[src/rtl/spram2flash.sv]
// spram2flash: copies SPRAM words 0 .. SIZE/2-1 into SPI flash.
// For each 4 KB sector it erases, polls, then writes 16 pages
// (write-enable, page-program, poll). Mode-0 SPI, 2 clk per bit.
module spram2flash #(
   parameter logic [23:0] SPI_SAVE_OFFSET = 24'h0A0000,
   parameter logic [23:0] SPI_SAVE_SIZE   = 24'h002000
) (
   input  logic        clk,
   input  logic        reset_n,
   input  logic        start,
   output logic        busy,
   output logic        save_done,
   output logic [15:0] spram_addr,
   output logic        spram_cs,
   output logic        spram_we,
   input  logic [15:0] spram_d_read,
   output logic        spi_ss,
   output logic        spi_so,
   input  logic        spi_si,
   output logic        spi_sck
);

   typedef enum logic [2:0] {
      S_IDLE, S_WREN, S_ERASE, S_POLL, S_PROGRAM, S_GAP, S_DONE
   } state_t;

   localparam logic [11:0] LAST_SECTOR = 12'((SPI_SAVE_SIZE >> 12) - 24'd1);
   localparam logic [11:0] WREN_LAST   = 12'd7;
   localparam logic [11:0] HDR_LAST    = 12'd31;
   localparam logic [11:0] PROG_LAST   = 12'd2079;
   localparam logic [11:0] POLL_END    = 12'd15;
   localparam logic [11:0] POLL_WRAP   = 12'd8;
   localparam logic [2:0]  GAP_LAST    = 3'd4;

   state_t      state_q, state_d;
   state_t      ret_q, ret_d;          // frame state entered when GAP ends
   logic        frame_on_q, frame_on_d; // SS low, bits in flight
   logic        phase_q, phase_d;       // 0: SCK low half, 1: SCK high half
   logic        ss_q, ss_d;
   logic        sck_q, sck_d;
   logic        so_q, so_d;
   logic [30:0] tx_q, tx_d;             // header bits still to send
   logic [11:0] bit_cnt_q, bit_cnt_d;   // index of the bit on the wire
   logic [15:0] wsr_q, wsr_d;           // data word being shifted out
   logic [15:0] word_buf_q, word_buf_d; // prefetched SPRAM word
   logic        cs_q, cs_d;
   logic        cs_dly_q, cs_dly_d;     // read data arrives when this is high
   logic [15:0] spram_addr_q, spram_addr_d;
   logic [15:0] rd_addr_q, rd_addr_d;   // next SPRAM word to fetch
   logic [11:0] sector_q, sector_d;
   logic [3:0]  page_q, page_d;
   logic        erase_phase_q, erase_phase_d; // current WREN/POLL belongs to an erase
   logic        busy_q, busy_d;
   logic        done_q, done_d;
   logic [2:0]  gap_cnt_q, gap_cnt_d;

   logic [23:0] sector_addr;
   logic [23:0] page_addr;
   logic [31:0] header;
   logic        frame_last;
   logic [10:0] data_idx;
   logic [15:0] word_swapped;

   // Frame header, flash addresses and end-of-frame detection for the current state
   always_comb begin
      sector_addr  = SPI_SAVE_OFFSET + {sector_q, 12'h000};
      page_addr    = sector_addr + {12'h000, page_q, 8'h00};
      data_idx     = 11'(bit_cnt_q - HDR_LAST);
      // low byte goes out first, matching the loader's packing
      word_swapped = {word_buf_q[7:0], word_buf_q[15:8]};
      case (state_q)
         S_ERASE:   header = {8'h20, sector_addr};
         S_PROGRAM: header = {8'h02, page_addr};
         S_POLL:    header = {8'h05, 24'h000000};
         default:   header = {8'h06, 24'h000000};
      endcase
      case (state_q)
         S_WREN:    frame_last = (bit_cnt_q == WREN_LAST);
         S_ERASE:   frame_last = (bit_cnt_q == HDR_LAST);
         S_PROGRAM: frame_last = (bit_cnt_q == PROG_LAST);
         // bit_cnt 15 is status bit0 (WIP); stop on the first idle byte
         S_POLL:    frame_last = (bit_cnt_q == POLL_END) && !spi_si;
         default:   frame_last = 1'b0;
      endcase
   end

   // Next-state logic: sequencing, SPI bit engine and SPRAM prefetch
   always_comb begin
      state_d       = state_q;
      ret_d         = ret_q;
      frame_on_d    = frame_on_q;
      phase_d       = phase_q;
      ss_d          = ss_q;
      sck_d         = sck_q;
      so_d          = so_q;
      tx_d          = tx_q;
      bit_cnt_d     = bit_cnt_q;
      wsr_d         = wsr_q;
      word_buf_d    = word_buf_q;
      cs_d          = 1'b0;
      cs_dly_d      = cs_q;
      spram_addr_d  = spram_addr_q;
      rd_addr_d     = rd_addr_q;
      sector_d      = sector_q;
      page_d        = page_q;
      erase_phase_d = erase_phase_q;
      busy_d        = busy_q;
      done_d        = done_q;
      gap_cnt_d     = gap_cnt_q;

      if (cs_dly_q) begin
         word_buf_d = spram_d_read;
      end

      case (state_q)
         S_IDLE: begin
            ss_d  = 1'b1;
            sck_d = 1'b0;
            if (start) begin
               busy_d        = 1'b1;
               done_d        = 1'b0;
               sector_d      = 12'd0;
               page_d        = 4'd0;
               rd_addr_d     = 16'd0;
               erase_phase_d = 1'b1;
               frame_on_d    = 1'b0;
               state_d       = S_WREN;
            end
         end

         S_WREN, S_ERASE, S_POLL, S_PROGRAM: begin
            if (!frame_on_q) begin
               // open the frame: SS falls together with the first data bit
               frame_on_d = 1'b1;
               ss_d       = 1'b0;
               sck_d      = 1'b0;
               phase_d    = 1'b0;
               bit_cnt_d  = 12'd0;
               so_d       = header[31];
               tx_d       = header[30:0];
               if (state_q == S_PROGRAM) begin
                  // first word of the page, needed after the 32 header bits
                  cs_d         = 1'b1;
                  spram_addr_d = rd_addr_q;
                  rd_addr_d    = rd_addr_q + 16'd1;
               end
            end else if (!phase_q) begin
               sck_d   = 1'b1;
               phase_d = 1'b1;
            end else begin
               sck_d   = 1'b0;
               phase_d = 1'b0;
               if (frame_last) begin
                  frame_on_d = 1'b0;
                  gap_cnt_d  = 3'd0;
                  state_d    = S_GAP;
                  case (state_q)
                     S_WREN:  ret_d = erase_phase_q ? S_ERASE : S_PROGRAM;
                     S_POLL: begin
                        ret_d = S_WREN;
                        if (erase_phase_q) begin
                           erase_phase_d = 1'b0;
                        end else if (page_q == 4'hF) begin
                           if (sector_q == LAST_SECTOR) begin
                              state_d = S_DONE;
                           end else begin
                              sector_d      = sector_q + 12'd1;
                              page_d        = 4'd0;
                              erase_phase_d = 1'b1;
                           end
                        end else begin
                           page_d = page_q + 4'd1;
                        end
                     end
                     default: ret_d = S_POLL;
                  endcase
               end else begin
                  // status bytes repeat on bit indices 8..15
                  bit_cnt_d = (state_q == S_POLL && bit_cnt_q == POLL_END) ?
                              POLL_WRAP : bit_cnt_q + 12'd1;
                  if (state_q == S_PROGRAM && bit_cnt_q >= HDR_LAST) begin
                     if (data_idx[3:0] == 4'd0) begin
                        so_d  = word_swapped[15];
                        wsr_d = {word_swapped[14:0], 1'b0};
                        // prefetch the following word unless this is the page's last
                        if (data_idx[10:4] != 7'h7F) begin
                           cs_d         = 1'b1;
                           spram_addr_d = rd_addr_q;
                           rd_addr_d    = rd_addr_q + 16'd1;
                        end
                     end else begin
                        so_d  = wsr_q[15];
                        wsr_d = {wsr_q[14:0], 1'b0};
                     end
                  end else begin
                     so_d = tx_q[30];
                     tx_d = {tx_q[29:0], 1'b0};
                  end
               end
            end
         end

         S_GAP: begin
            ss_d      = 1'b1;
            sck_d     = 1'b0;
            so_d      = 1'b0;
            gap_cnt_d = gap_cnt_q + 3'd1;
            if (gap_cnt_q == GAP_LAST) begin
               state_d = ret_q;
            end
         end

         S_DONE: begin
            ss_d    = 1'b1;
            sck_d   = 1'b0;
            so_d    = 1'b0;
            busy_d  = 1'b0;
            done_d  = 1'b1;
            state_d = S_IDLE;
         end

         default: state_d = S_IDLE;
      endcase
   end

   // State register; reset parks the SPI bus idle and abandons any save
   always_ff @(posedge clk or negedge reset_n) begin
      if (!reset_n) begin
         state_q       <= S_IDLE;
         ret_q         <= S_WREN;
         frame_on_q    <= 1'b0;
         phase_q       <= 1'b0;
         ss_q          <= 1'b1;
         sck_q         <= 1'b0;
         so_q          <= 1'b0;
         tx_q          <= '0;
         bit_cnt_q     <= '0;
         wsr_q         <= '0;
         word_buf_q    <= '0;
         cs_q          <= 1'b0;
         cs_dly_q      <= 1'b0;
         spram_addr_q  <= '0;
         rd_addr_q     <= '0;
         sector_q      <= '0;
         page_q        <= '0;
         erase_phase_q <= 1'b0;
         busy_q        <= 1'b0;
         done_q        <= 1'b0;
         gap_cnt_q     <= '0;
      end else begin
         state_q       <= state_d;
         ret_q         <= ret_d;
         frame_on_q    <= frame_on_d;
         phase_q       <= phase_d;
         ss_q          <= ss_d;
         sck_q         <= sck_d;
         so_q          <= so_d;
         tx_q          <= tx_d;
         bit_cnt_q     <= bit_cnt_d;
         wsr_q         <= wsr_d;
         word_buf_q    <= word_buf_d;
         cs_q          <= cs_d;
         cs_dly_q      <= cs_dly_d;
         spram_addr_q  <= spram_addr_d;
         rd_addr_q     <= rd_addr_d;
         sector_q      <= sector_d;
         page_q        <= page_d;
         erase_phase_q <= erase_phase_d;
         busy_q        <= busy_d;
         done_q        <= done_d;
         gap_cnt_q     <= gap_cnt_d;
      end
   end

   assign busy       = busy_q;
   assign save_done  = done_q;
   assign spram_addr = spram_addr_q;
   assign spram_cs   = cs_q;
   assign spram_we   = 1'b0;
   assign spi_ss     = ss_q;
   assign spi_sck    = sck_q;
   assign spi_so     = so_q;

endmodule

[config.mk]
export PLATFORM = asap7
export DESIGN_NAME = spram2flash
export DESIGN_NICKNAME = d
export VERILOG_FILES = /design/src/rtl/spram2flash.sv
export SDC_FILE = /design/constraint.sdc
export NUM_CORES = 1
export LEC_CHECK = 0
export BUFFER_PORTS_ARGS = -buffer_cell BUFx4_ASAP7_75t_R
export CAP_MARGIN = 20
export CORE_ASPECT_RATIO = 0.8
export CORE_MARGIN = 1
export CORE_UTILIZATION = 51
export CORNER = WC
export DETAILED_ROUTE_END_ITERATION = 10
export PLACE_DENSITY = 0.84
export SLEW_MARGIN = 20
export SYNTH_ARGS = -nofsm -noshare
export SYNTH_HDL_FRONTEND = slang
export SYNTH_SLANG_ARGS = --single-unit
[constraint.sdc]
# times in ps, capacitances in fF
create_clock -name clk -period 620 [get_ports clk]
set_input_delay 124 -clock clk [delete_from_list [all_inputs] [get_ports clk]]
set_output_delay 124 -clock clk [all_outputs]
set_load 3 [all_outputs]
==> results of run 1 <==
==> registers in the layout, summed over array words and instances, names as in the netlist, 3 cells and up <==
name / flops
sector_q: 12
bit_cnt_q: 12
gap_cnt_q: 3
wsr_q: 15
rd_addr_q: 16
tx_q: 23
spram_addr: 16
state_q: 3
page_q: 4
word_buf_q: 16
ret_q: 3
==> layer usage <==
layer	track usage	routed length, µm
M4	0.02570	251
M2	0.2266	745
M3	0.1668	950
M5	0.01697	36
M6	0	0
M7	0	0
==> cell type report <==
| class | instances | area, µm² | share of cell area |
|---|---|---|---|
| Clock buffer | 20 | 3.922 | 0.03168 |
| Tap cell | 94 | 2.741 | 0.02214 |
| Timing Repair Buffer | 72 | 6.619 | 0.05346 |
| Multi-Input combinational cell | 478 | 48.71 | 0.3934 |
| Sequential cell | 133 | 50.42 | 0.4072 |
| Tie cell | 134 | 5.861 | 0.04734 |
| Inverter | 105 | 4.636 | 0.03745 |
| Clock inverter | 10 | 0.9040 | 0.007301 |
==> cell families after synthesis <==
logic type      count (synthesis)  synth area share
simple gates                  237            0.2054
compound gates                229            0.2294
buf+inv                       154           0.07804
flops                         133            0.4685
xor+xnor                       12           0.01788
other cells                     2         0.0008129
==> stage by stage <==
stage / hold slack, ps / power [mW] / area (µm²)
after floorplan: 78.89 / 0.7605 / 113.4
after global placement: 73.18 / 0.8294 / 119.0
after detailed placement: 73.80 / 0.8378 / 119.0
after CTS: 37.60 / 1.028 / 123.8
after global routing: 27.77 / 1.066 / 123.8
final: 28.99 / 1.028 / 123.8
==> synthesized netlist by cell type <==
cell type,count
AND2x2,30
AND2x4,1
AND3x1,24
AND3x2,2
AND4x1,11
AND5x1,6
AO211x2,1
AO21x1,78
AO221x1,4
AO22x1,1
AO32x1,10
AOI211x1,2
AOI21x1,11
AOI22x1,1
BUFx2,42
BUFx3,5
BUFx4f,1
BUFx6f,1
DFFASRHQNx1,133
INVx1,104
INVx4,1
NAND2x1,74
NAND3x1,1
NOR2x1,22
NOR3x1,3
OA211x2,26
OA21x2,50
OAI21x1,25
OAI22x1,20
OR2x2,10
OR2x4,1
OR3x1,24
OR4x1,14
OR4x2,5
OR5x1,8
OR5x2,1
TIEHIx1,1
TIELOx1,1
XNOR2x2,8
XOR2x2,4
==> final timing paths <==
check / end / slack, ps / startpoint
min reg2reg: cs_dly_q / 72 / spram_cs
min in group clk: word_buf_q[8] / 38 / spram_d_read[8]
min: word_buf_q[3] / 29 / reset_n
max reg2reg: rd_addr_q[1] / 16 / state_q[2]
max: rd_addr_q[1] / 16 / state_q[2]
max in group asynchronous: spram_addr[6] / 409 / reset_n
==> critical path, delay by kind of cell, from the launching register on <==
kind                   cells  cell delay (ps)
flip-flops                 1              120
AND/OR/NAND/NOR            5              245
AO/OA/AOI/OAI              1               75
buffers and inverters      2              125
==> power groups by stage <==
| stage | Combinational [mW] | Sequential, mW | Clock [mW] |
|---|---|---|---|
| after CTS | 0.503 | 0.332 | 0.192 |
| final | 0.505 | 0.332 | 0.190 |
| after floorplan | 0.438 | 0.322 | 0 |
| after detailed placement | 0.503 | 0.335 | 0 |
| after global placement | 0.495 | 0.334 | 0 |
| after global routing | 0.529 | 0.337 | 0.199 |
==> flow_metrics.env, run 1 <==
export IMPL_min_delay_path_class="primary input to asynchronous set/reset pin"
export IMPL_drc=0
export IMPL_peakVddDrop_mv=4.013
export IMPL_totalWireLength_mm=1.985
export IMPL_maxSlewViolCount=0
export IMPL_final_cell_mix="133 x DFFASRHQNx1, 133 x TIEHIx1, 104 x INVx1, 78 x AO21x1, 74 x NAND2x1"
export IMPL_cts_buffer_depth=2
export IMPL_internal_power_uw=620.7
export IMPL_p_sw_uw=405.9
export IMPL_clk_latency_ps=125
export IMPL_setup_ws_ps=16.23
export IMPL_switching_share=0.3949
export IMPL_ctsResizeCount=0
export IMPL_grt_use_total=0.08872
export IMPL_power_density_nw_per_um2=8302
export IMPL_syn_inst=767
export IMPL_fill_cells=969
export IMPL_htreeDepth=4
export IMPL_area_growth_pct=15.05
export IMPL_start_util=0.5235
export IMPL_clockPowerShare=0.185
export IMPL_cpMostUsedCell="AND3x1"
export IMPL_fin_skew_ps=8.589
export IMPL_final_hold_viol_count=0
export IMPL_cpPeakStageDelay_ps=120
export IMPL_max_slew_margin=0.2841
export IMPL_critical_path_class="register to register"
export IMPL_ys_seq_area_frac=0.4685
export IMPL_viasPerCell=7.363
export IMPL_cts_buffers_inserted=17
export IMPL_synth_area_um2=107.6
export IMPL_layout_min_cycle_time_ps=603.8
export IMPL_finalSetupTns_ps=0
export IMPL_cts_sinks=133
export IMPL_yosysUniqueCellTypes=40
export IMPL_dieArea_um2=273.5
export IMPL_crit_required_ps=710
export IMPL_dpl_worst_slack_ps=31.11
export IMPL_drt_iter0_drc=207
export IMPL_gp_congestion=0.5932
export IMPL_clock_fmax_ghz=1.656
export IMPL_postCtsHoldBufs=0
export IMPL_die_y_um=14.99
export IMPL_cts_tree="built"
export IMPL_wl_per_cell_um=1.898
export IMPL_final_cells=1046
export IMPL_slowest_stage="DFFASRHQNx1"
export IMPL_clk_pin_slew_ps=23
export IMPL_arrival_ps=694
export IMPL_syn_avg_cell_area_um2=0.1403
export IMPL_pin_count=43
export IMPL_critPathLaunchType="register"
export IMPL_synth_area_leader_cell="DFFASRHQNx1"
export IMPL_grt_overflow_total=0
export IMPL_grt_pass1_wl_mm=3.227
export IMPL_dr_pass1_iters=4
export IMPL_dp_hpwl_mm=1.444
export IMPL_dp_cells=1016
export IMPL_drtAntennaViolNets=0
export IMPL_ys_warnings_count=1
export IMPL_path_max_fanout=14
export IMPL_final_util=0.6023
export IMPL_clockRootBuffer="BUFx4"
export IMPL_setup_viol=0
export IMPL_nets=961
export IMPL_post_cts_setup_buffers=0
export IMPL_end_kind="register"
export IMPL_worst_pin_slew_ps=229.1
export IMPL_status="finished clean"
export IMPL_synth_area_leaders="DFFASRHQNx1 47%, AO21x1 6.3%, NAND2x1 6.0%"
export IMPL_synth_top_cell_area_share=0.4685
export IMPL_min_period_over_period=0.9738
export IMPL_drv_cap=0
export IMPL_fp_dieW_um=18.24
export IMPL_combPwrFrac=0.491
export IMPL_num_rows=47
export IMPL_leakagePower_nw=1215
export IMPL_ys_ff_latch=133
export IMPL_layout_drive_gt1_share=0.2542
export IMPL_grt_pass1_vias=6640
export IMPL_vias=7702
export IMPL_design_core_area_um2=205.6
export IMPL_reg2reg_depth=8
export IMPL_n_antenna_cell=0
export IMPL_crit_chain="BUFx3 > AND3x1 > AND3x2 > OA211x2 > OR2x2 > BUFx2 > OR3x1 > AND3x1"
export IMPL_portBuffers=41
export IMPL_grt_max_degree=69
export IMPL_sequentialPowerShare=0.323
export IMPL_rsz0062_at_grt="no"
No activity file was read; power rests on OpenSTA's default activity.
==> run 2: changes to the inputs <==
--- a/config.mk
+++ b/config.mk
@@ -8,11 +8,11 @@
 export BUFFER_PORTS_ARGS = -buffer_cell BUFx4_ASAP7_75t_R
 export CAP_MARGIN = 20
 export CORE_ASPECT_RATIO = 0.8
-export CORE_MARGIN = 1
-export CORE_UTILIZATION = 51
+export CORE_MARGIN = 1.5
+export CORE_UTILIZATION = 44
 export CORNER = WC
 export DETAILED_ROUTE_END_ITERATION = 10
-export PLACE_DENSITY = 0.84
+export PLACE_DENSITY = 0.76
 export SLEW_MARGIN = 20
 export SYNTH_ARGS = -nofsm -noshare
 export SYNTH_HDL_FRONTEND = slang
==> flow_metrics.env, run 2 (synthesis gave the netlist of run 1 again) <==
export IMPL_status="finished clean"
export IMPL_cpMostUsedCell="OA211x2"
export IMPL_area_growth_pct=17.61
export IMPL_cts_sinks=133
export IMPL_final_cell_mix="133 x DFFASRHQNx1, 133 x TIEHIx1, 104 x INVx1, 78 x AO21x1, 74 x NAND2x1"
export IMPL_wl_per_cell_um=1.945
export IMPL_crit_required_ps=709
export IMPL_grt_pass1_wl_mm=3.368
export IMPL_slowest_stage="DFFASRHQNx1"
export IMPL_layout_min_cycle_time_ps=603.1
export IMPL_grt_overflow_total=0
export IMPL_gp_congestion=0.5736
export IMPL_peakVddDrop_mv=2.795
export IMPL_maxSlewViolCount=0
export IMPL_vias=7726
export IMPL_min_delay_path_class="primary input to asynchronous set/reset pin"
export IMPL_min_period_over_period=0.9728
export IMPL_largest_register="tx_q"
export IMPL_cpPeakStageDelay_ps=125
export IMPL_n_antenna_cell=0
export IMPL_design_core_area_um2=240.2
export IMPL_num_rows=51
export IMPL_dpl_worst_slack_ps=25.55
export IMPL_whs_ps=18.10
export IMPL_arrival_ps=692
export IMPL_drt_iter0_drc=236
export IMPL_fin_skew_ps=8.952
export IMPL_crit_chain="INVx1 > AND3x1 > AND3x2 > OA211x2 > NOR3x1 > OA211x2 > AOI21x1"
export IMPL_grt_pass1_vias=6781
export IMPL_clk_latency_ps=127
export IMPL_cts_tree="built"
export IMPL_cts_buffers_inserted=17
export IMPL_layout_drive_gt1_share=0.2620
export IMPL_worst_pin_slew_ps=228.0
export IMPL_cts_buffer_depth=2
export IMPL_critical_path_class="register to register"
export IMPL_dp_hpwl_mm=1.495
export IMPL_drv_cap=0
export IMPL_dp_cells=1029
export IMPL_leakagePower_nw=1244
export IMPL_grt_max_degree=79
export IMPL_dieArea_um2=348.0
export IMPL_start_util=0.4481
export IMPL_pin_count=43
export IMPL_clock_fmax_ghz=1.658
export IMPL_report_power_total_mw=1.049
export IMPL_ctsResizeCount=0
export IMPL_rsz0062_at_grt="yes"
export IMPL_final_hold_viol_count=0
export IMPL_setup_viol=0
export IMPL_drc=0
export IMPL_totalWireLength_mm=2.070
export IMPL_largest_reg_flops=23
export IMPL_power_density_nw_per_um2=8285
export IMPL_setup_ws_ps=16.88
export IMPL_grt_use_total=0.07410
export IMPL_viasPerCell=7.261
export IMPL_htreeDepth=4
export IMPL_nets=969
export IMPL_max_slew_margin=0.2874
export IMPL_dr_pass1_iters=4
export IMPL_cp_num_buf_inv=1
export IMPL_path_max_fanout=11
export IMPL_die_y_um=16.99
export IMPL_clockRootBuffer="BUFx4"
export IMPL_clk_pin_slew_ps=25
export IMPL_drtAntennaViolNets=0
export IMPL_end_kind="register"
export IMPL_critPathLaunchType="register"
export IMPL_crit_family="simple AND/OR/NAND/NOR gates"
export IMPL_final_cells=1064
export IMPL_portBuffers=41
export IMPL_fp_dieW_um=20.48
[run 2: cell count changes in the layout (fill, tap and decap cells not counted), sizes merged]
cell | before | now
INV | 115 | 114
BUF | 92 | 98
CKINVDC | 0 | 5
[run 2: report_power, final]
part	internal (mW)	leakage (nW)	switching (mW)
logic	0.240	850	0.273
registers	0.275	292	0.0534
clock network	0.108	102	0.0976
total	0.623	1240	0.424
[run 2: timing repair]
item	CTS	global route
setup endpoints to repair	0	4
hold buffers	0	1
hold endpoints to repair	0	6
setup buffers	0	0
[run 2: path summary, 6_finish.rpt]
check | endpoint | depth (start not counted) | startpoint | slack, ps
worst max-delay path | tx_q[29] | 7 | state_q[1] | 17
worst min-delay path | wsr_q[4] | 2 | reset_n | 18
worst max register to register | tx_q[29] | 7 | state_q[1] | 17
worst min register to register | cs_dly_q | 1 | spram_cs | 74
max in group asynchronous | rd_addr_q[1] | 4 | reset_n | 452
min in group clk | word_buf_q[8] | 3 | spram_d_read[8] | 36
[run 2: layout make-up]
cell class | instances | area (µm²)
Clock buffer | 18 | 3.572
Clock inverter | 14 | 2.639
Fill cell | 1156 | 113.6
Inverter | 105 | 4.636
Multi-Input combinational cell | 478 | 48.71
Sequential cell | 133 | 50.42
Tap cell | 102 | 2.974
Tie cell | 134 | 5.861
Timing Repair Buffer | 80 | 7.757
[run 2: stage by stage]
stage                     utilization  TNS, ps  instance area [µm²]
after global placement         0.4981        0                119.6
after CTS                      0.5240        0                125.9
final                          0.5270        0                126.6
after global routing           0.5270   -4.228                126.6
after detailed placement       0.4981        0                119.6
after floorplan                     -        0                113.4
[run 2: metal layers]
layer  global-route usage  part of all wire  routed length [µm]  vias to the layer above
M1                      -                 -                   -                     2853
M2                 0.1959              0.41                 855                     4328
M3                 0.1326              0.45                 941                      502
M4                0.01988              0.11                 227                       43
M5                0.01697             0.022                  45                        0
M6                      0                 0                   0                        0
M7                      0                 0                   0                        -
==> run 3: changes to the inputs <==
--- a/config.mk
+++ b/config.mk
@@ -9,10 +9,10 @@
 export CAP_MARGIN = 20
 export CORE_ASPECT_RATIO = 0.8
 export CORE_MARGIN = 1.5
-export CORE_UTILIZATION = 44
+export CORE_UTILIZATION = 56
 export CORNER = WC
 export DETAILED_ROUTE_END_ITERATION = 10
-export PLACE_DENSITY = 0.76
+export PLACE_DENSITY = 0.9
 export SLEW_MARGIN = 20
 export SYNTH_ARGS = -nofsm -noshare
 export SYNTH_HDL_FRONTEND = slang
==> flow_metrics.env, run 3 (synthesis gave the netlist of run 1 again) <==
export IMPL_status="finished clean"
export IMPL_num_rows=45
export IMPL_clockPowerShare=0.185
export IMPL_gp_congestion=0.5723
export IMPL_postCtsHoldBufs=0
export IMPL_peakVddDrop_mv=3.639
export IMPL_crit_family="simple AND/OR/NAND/NOR gates"
export IMPL_max_slew_margin=0.2537
export IMPL_sequentialPowerShare=0.321
export IMPL_reg2reg_depth=8
export IMPL_end_kind="register"
export IMPL_worstSetupEndpoint="rd_addr_q[1]"
export IMPL_crit_required_ps=711
export IMPL_maxSlewViolCount=0
export IMPL_area_growth_pct=15.99
export IMPL_min_delay_path_class="primary input to asynchronous set/reset pin"
export IMPL_portBuffers=41
export IMPL_start_util=0.5735
export IMPL_finalSetupTns_ps=0
export IMPL_largest_register="tx_q"
export IMPL_ctsResizeCount=0
export IMPL_cts_tree="built"
export IMPL_internal_power_uw=614.5
export IMPL_clk_latency_ps=125
export IMPL_layout_drive_gt1_share=0.2599
export IMPL_leakagePower_nw=1217
export IMPL_vias=7652
export IMPL_pin_count=43
export IMPL_fin_skew_ps=7.912
export IMPL_clockRootBuffer="BUFx4"
export IMPL_power_density_nw_per_um2=8285
export IMPL_dp_hpwl_mm=1.432
export IMPL_final_hold_viol_count=0
export IMPL_viasPerCell=7.302
export IMPL_setup_viol=0
export IMPL_cp_depth=8
export IMPL_dpl_instance_area_um2=119.1
export IMPL_report_power_total_mw=1.034
export IMPL_n_antenna_cell=0
export IMPL_cts_buffers_inserted=17
export IMPL_clock_fmax_ghz=1.638
export IMPL_grt_pass1_vias=6760
export IMPL_dr_pass1_iters=4
export IMPL_critical_path_class="register to register"
export IMPL_grt_max_degree=68
export IMPL_slowest_stage="DFFASRHQNx1"
export IMPL_rsz0062_at_grt="no"
export IMPL_dp_cells=1016
export IMPL_final_cells=1048
export IMPL_wl_per_cell_um=1.917
export IMPL_startpoint="bit_cnt_q[3]"
export IMPL_setup_ws_ps=9.556
export IMPL_drtAntennaViolNets=0
export IMPL_dpl_worst_slack_ps=25.00
export IMPL_totalWireLength_mm=2.009
export IMPL_p_sw_uw=418.4
export IMPL_critPathLaunchType="register"
export IMPL_worstReg2RegStart="bit_cnt_q[3]"
export IMPL_drc=0
export IMPL_crit_chain="OR4x1 > NOR2x1 > AND3x2 > OA211x2 > OR2x2 > BUFx2 > OR3x1 > AND3x1"
export IMPL_rrSetupSlack_ps=10
export IMPL_final_util=0.6652
export IMPL_post_cts_setup_buffers=0
export IMPL_largest_reg_flops=23
export IMPL_htreeDepth=4
export IMPL_cp_num_buf_inv=1
export IMPL_fp_dieW_um=18.50
export IMPL_dieArea_um2=284.8
export IMPL_path_max_fanout=11
export IMPL_cpPeakStageDelay_ps=118
export IMPL_cts_buffer_depth=2
export IMPL_grt_pass1_wl_mm=3.264
export IMPL_layout_min_cycle_time_ps=610.4
export IMPL_grt_overflow_total=0
export IMPL_final_cell_mix="133 x DFFASRHQNx1, 133 x TIEHIx1, 103 x INVx1, 78 x AO21x1, 74 x NAND2x1"
export IMPL_r2r_end="rd_addr_q[1]"
export IMPL_switching_share=0.4046
export IMPL_drt_iter0_drc=283
export IMPL_arrival_ps=702
export IMPL_drv_cap=0
export IMPL_clk_pin_slew_ps=24
export IMPL_cts_sinks=133
export IMPL_combPwrFrac=0.494
export IMPL_stdcell_area_um2=124.8
export IMPL_whs_ps=27.41
export IMPL_design_core_area_um2=187.6
export IMPL_die_y_um=15.40
export IMPL_min_period_over_period=0.9846
export IMPL_grt_use_total=0.08552
export IMPL_worst_pin_slew_ps=238.8
export IMPL_nets=965
run 3: changes by cell type in the layout (fill, tap and decap cells not counted), moves of 2 or more:
| cell | before | now |
|---|---|---|
| INVx3 | 0 | 3 |
| INVx5 | 1 | 4 |
| INVx6 | 4 | 1 |
| BUFx16f | 2 | 0 |
| BUFx3 | 4 | 2 |
run 3: worst min path at each step:
stage,startpoint,endpoint,slack (ps)
after floorplan,word_buf_q[7],word_buf_q[7],79
after global placement,spram_cs,cs_dly_q,71
after detailed placement,spram_cs,cs_dly_q,71
after CTS,reset_n,word_buf_q[3],33
after global routing,reset_n,word_buf_q[3],25
final,reset_n,word_buf_q[3],27
run 3: area by class of cell:
type,instances,area [µm²]
fillers,861,62.83
flip-flops and latches,133,50.42
multi-input cells,478,48.71
repair buffers,76,6.867
tie cells,134,5.861
inverters,105,4.651
clock buffers,17,3.368
well taps,90,2.624
clock inverters,15,2.318
run 3: power groups by stage:
| stage | sequential [mW] | combinational (mW) | clock (mW) |
|---|---|---|---|
| after floorplan | 0.322 | 0.438 | 0 |
| after global placement | 0.333 | 0.499 | 0 |
| after detailed placement | 0.333 | 0.508 | 0 |
| after CTS | 0.331 | 0.509 | 0.193 |
| after global routing | 0.336 | 0.535 | 0.200 |
| final | 0.332 | 0.511 | 0.192 |
run 3: metal layers:
layer  vias up  GRT usage  wire, µm
M5           0    0.01911        43
M1        2845          -         -
M3         574     0.1624       978
M6           0          0         0
M7           -          0         0
M2        4190     0.2122       735
M4          43    0.02636       251
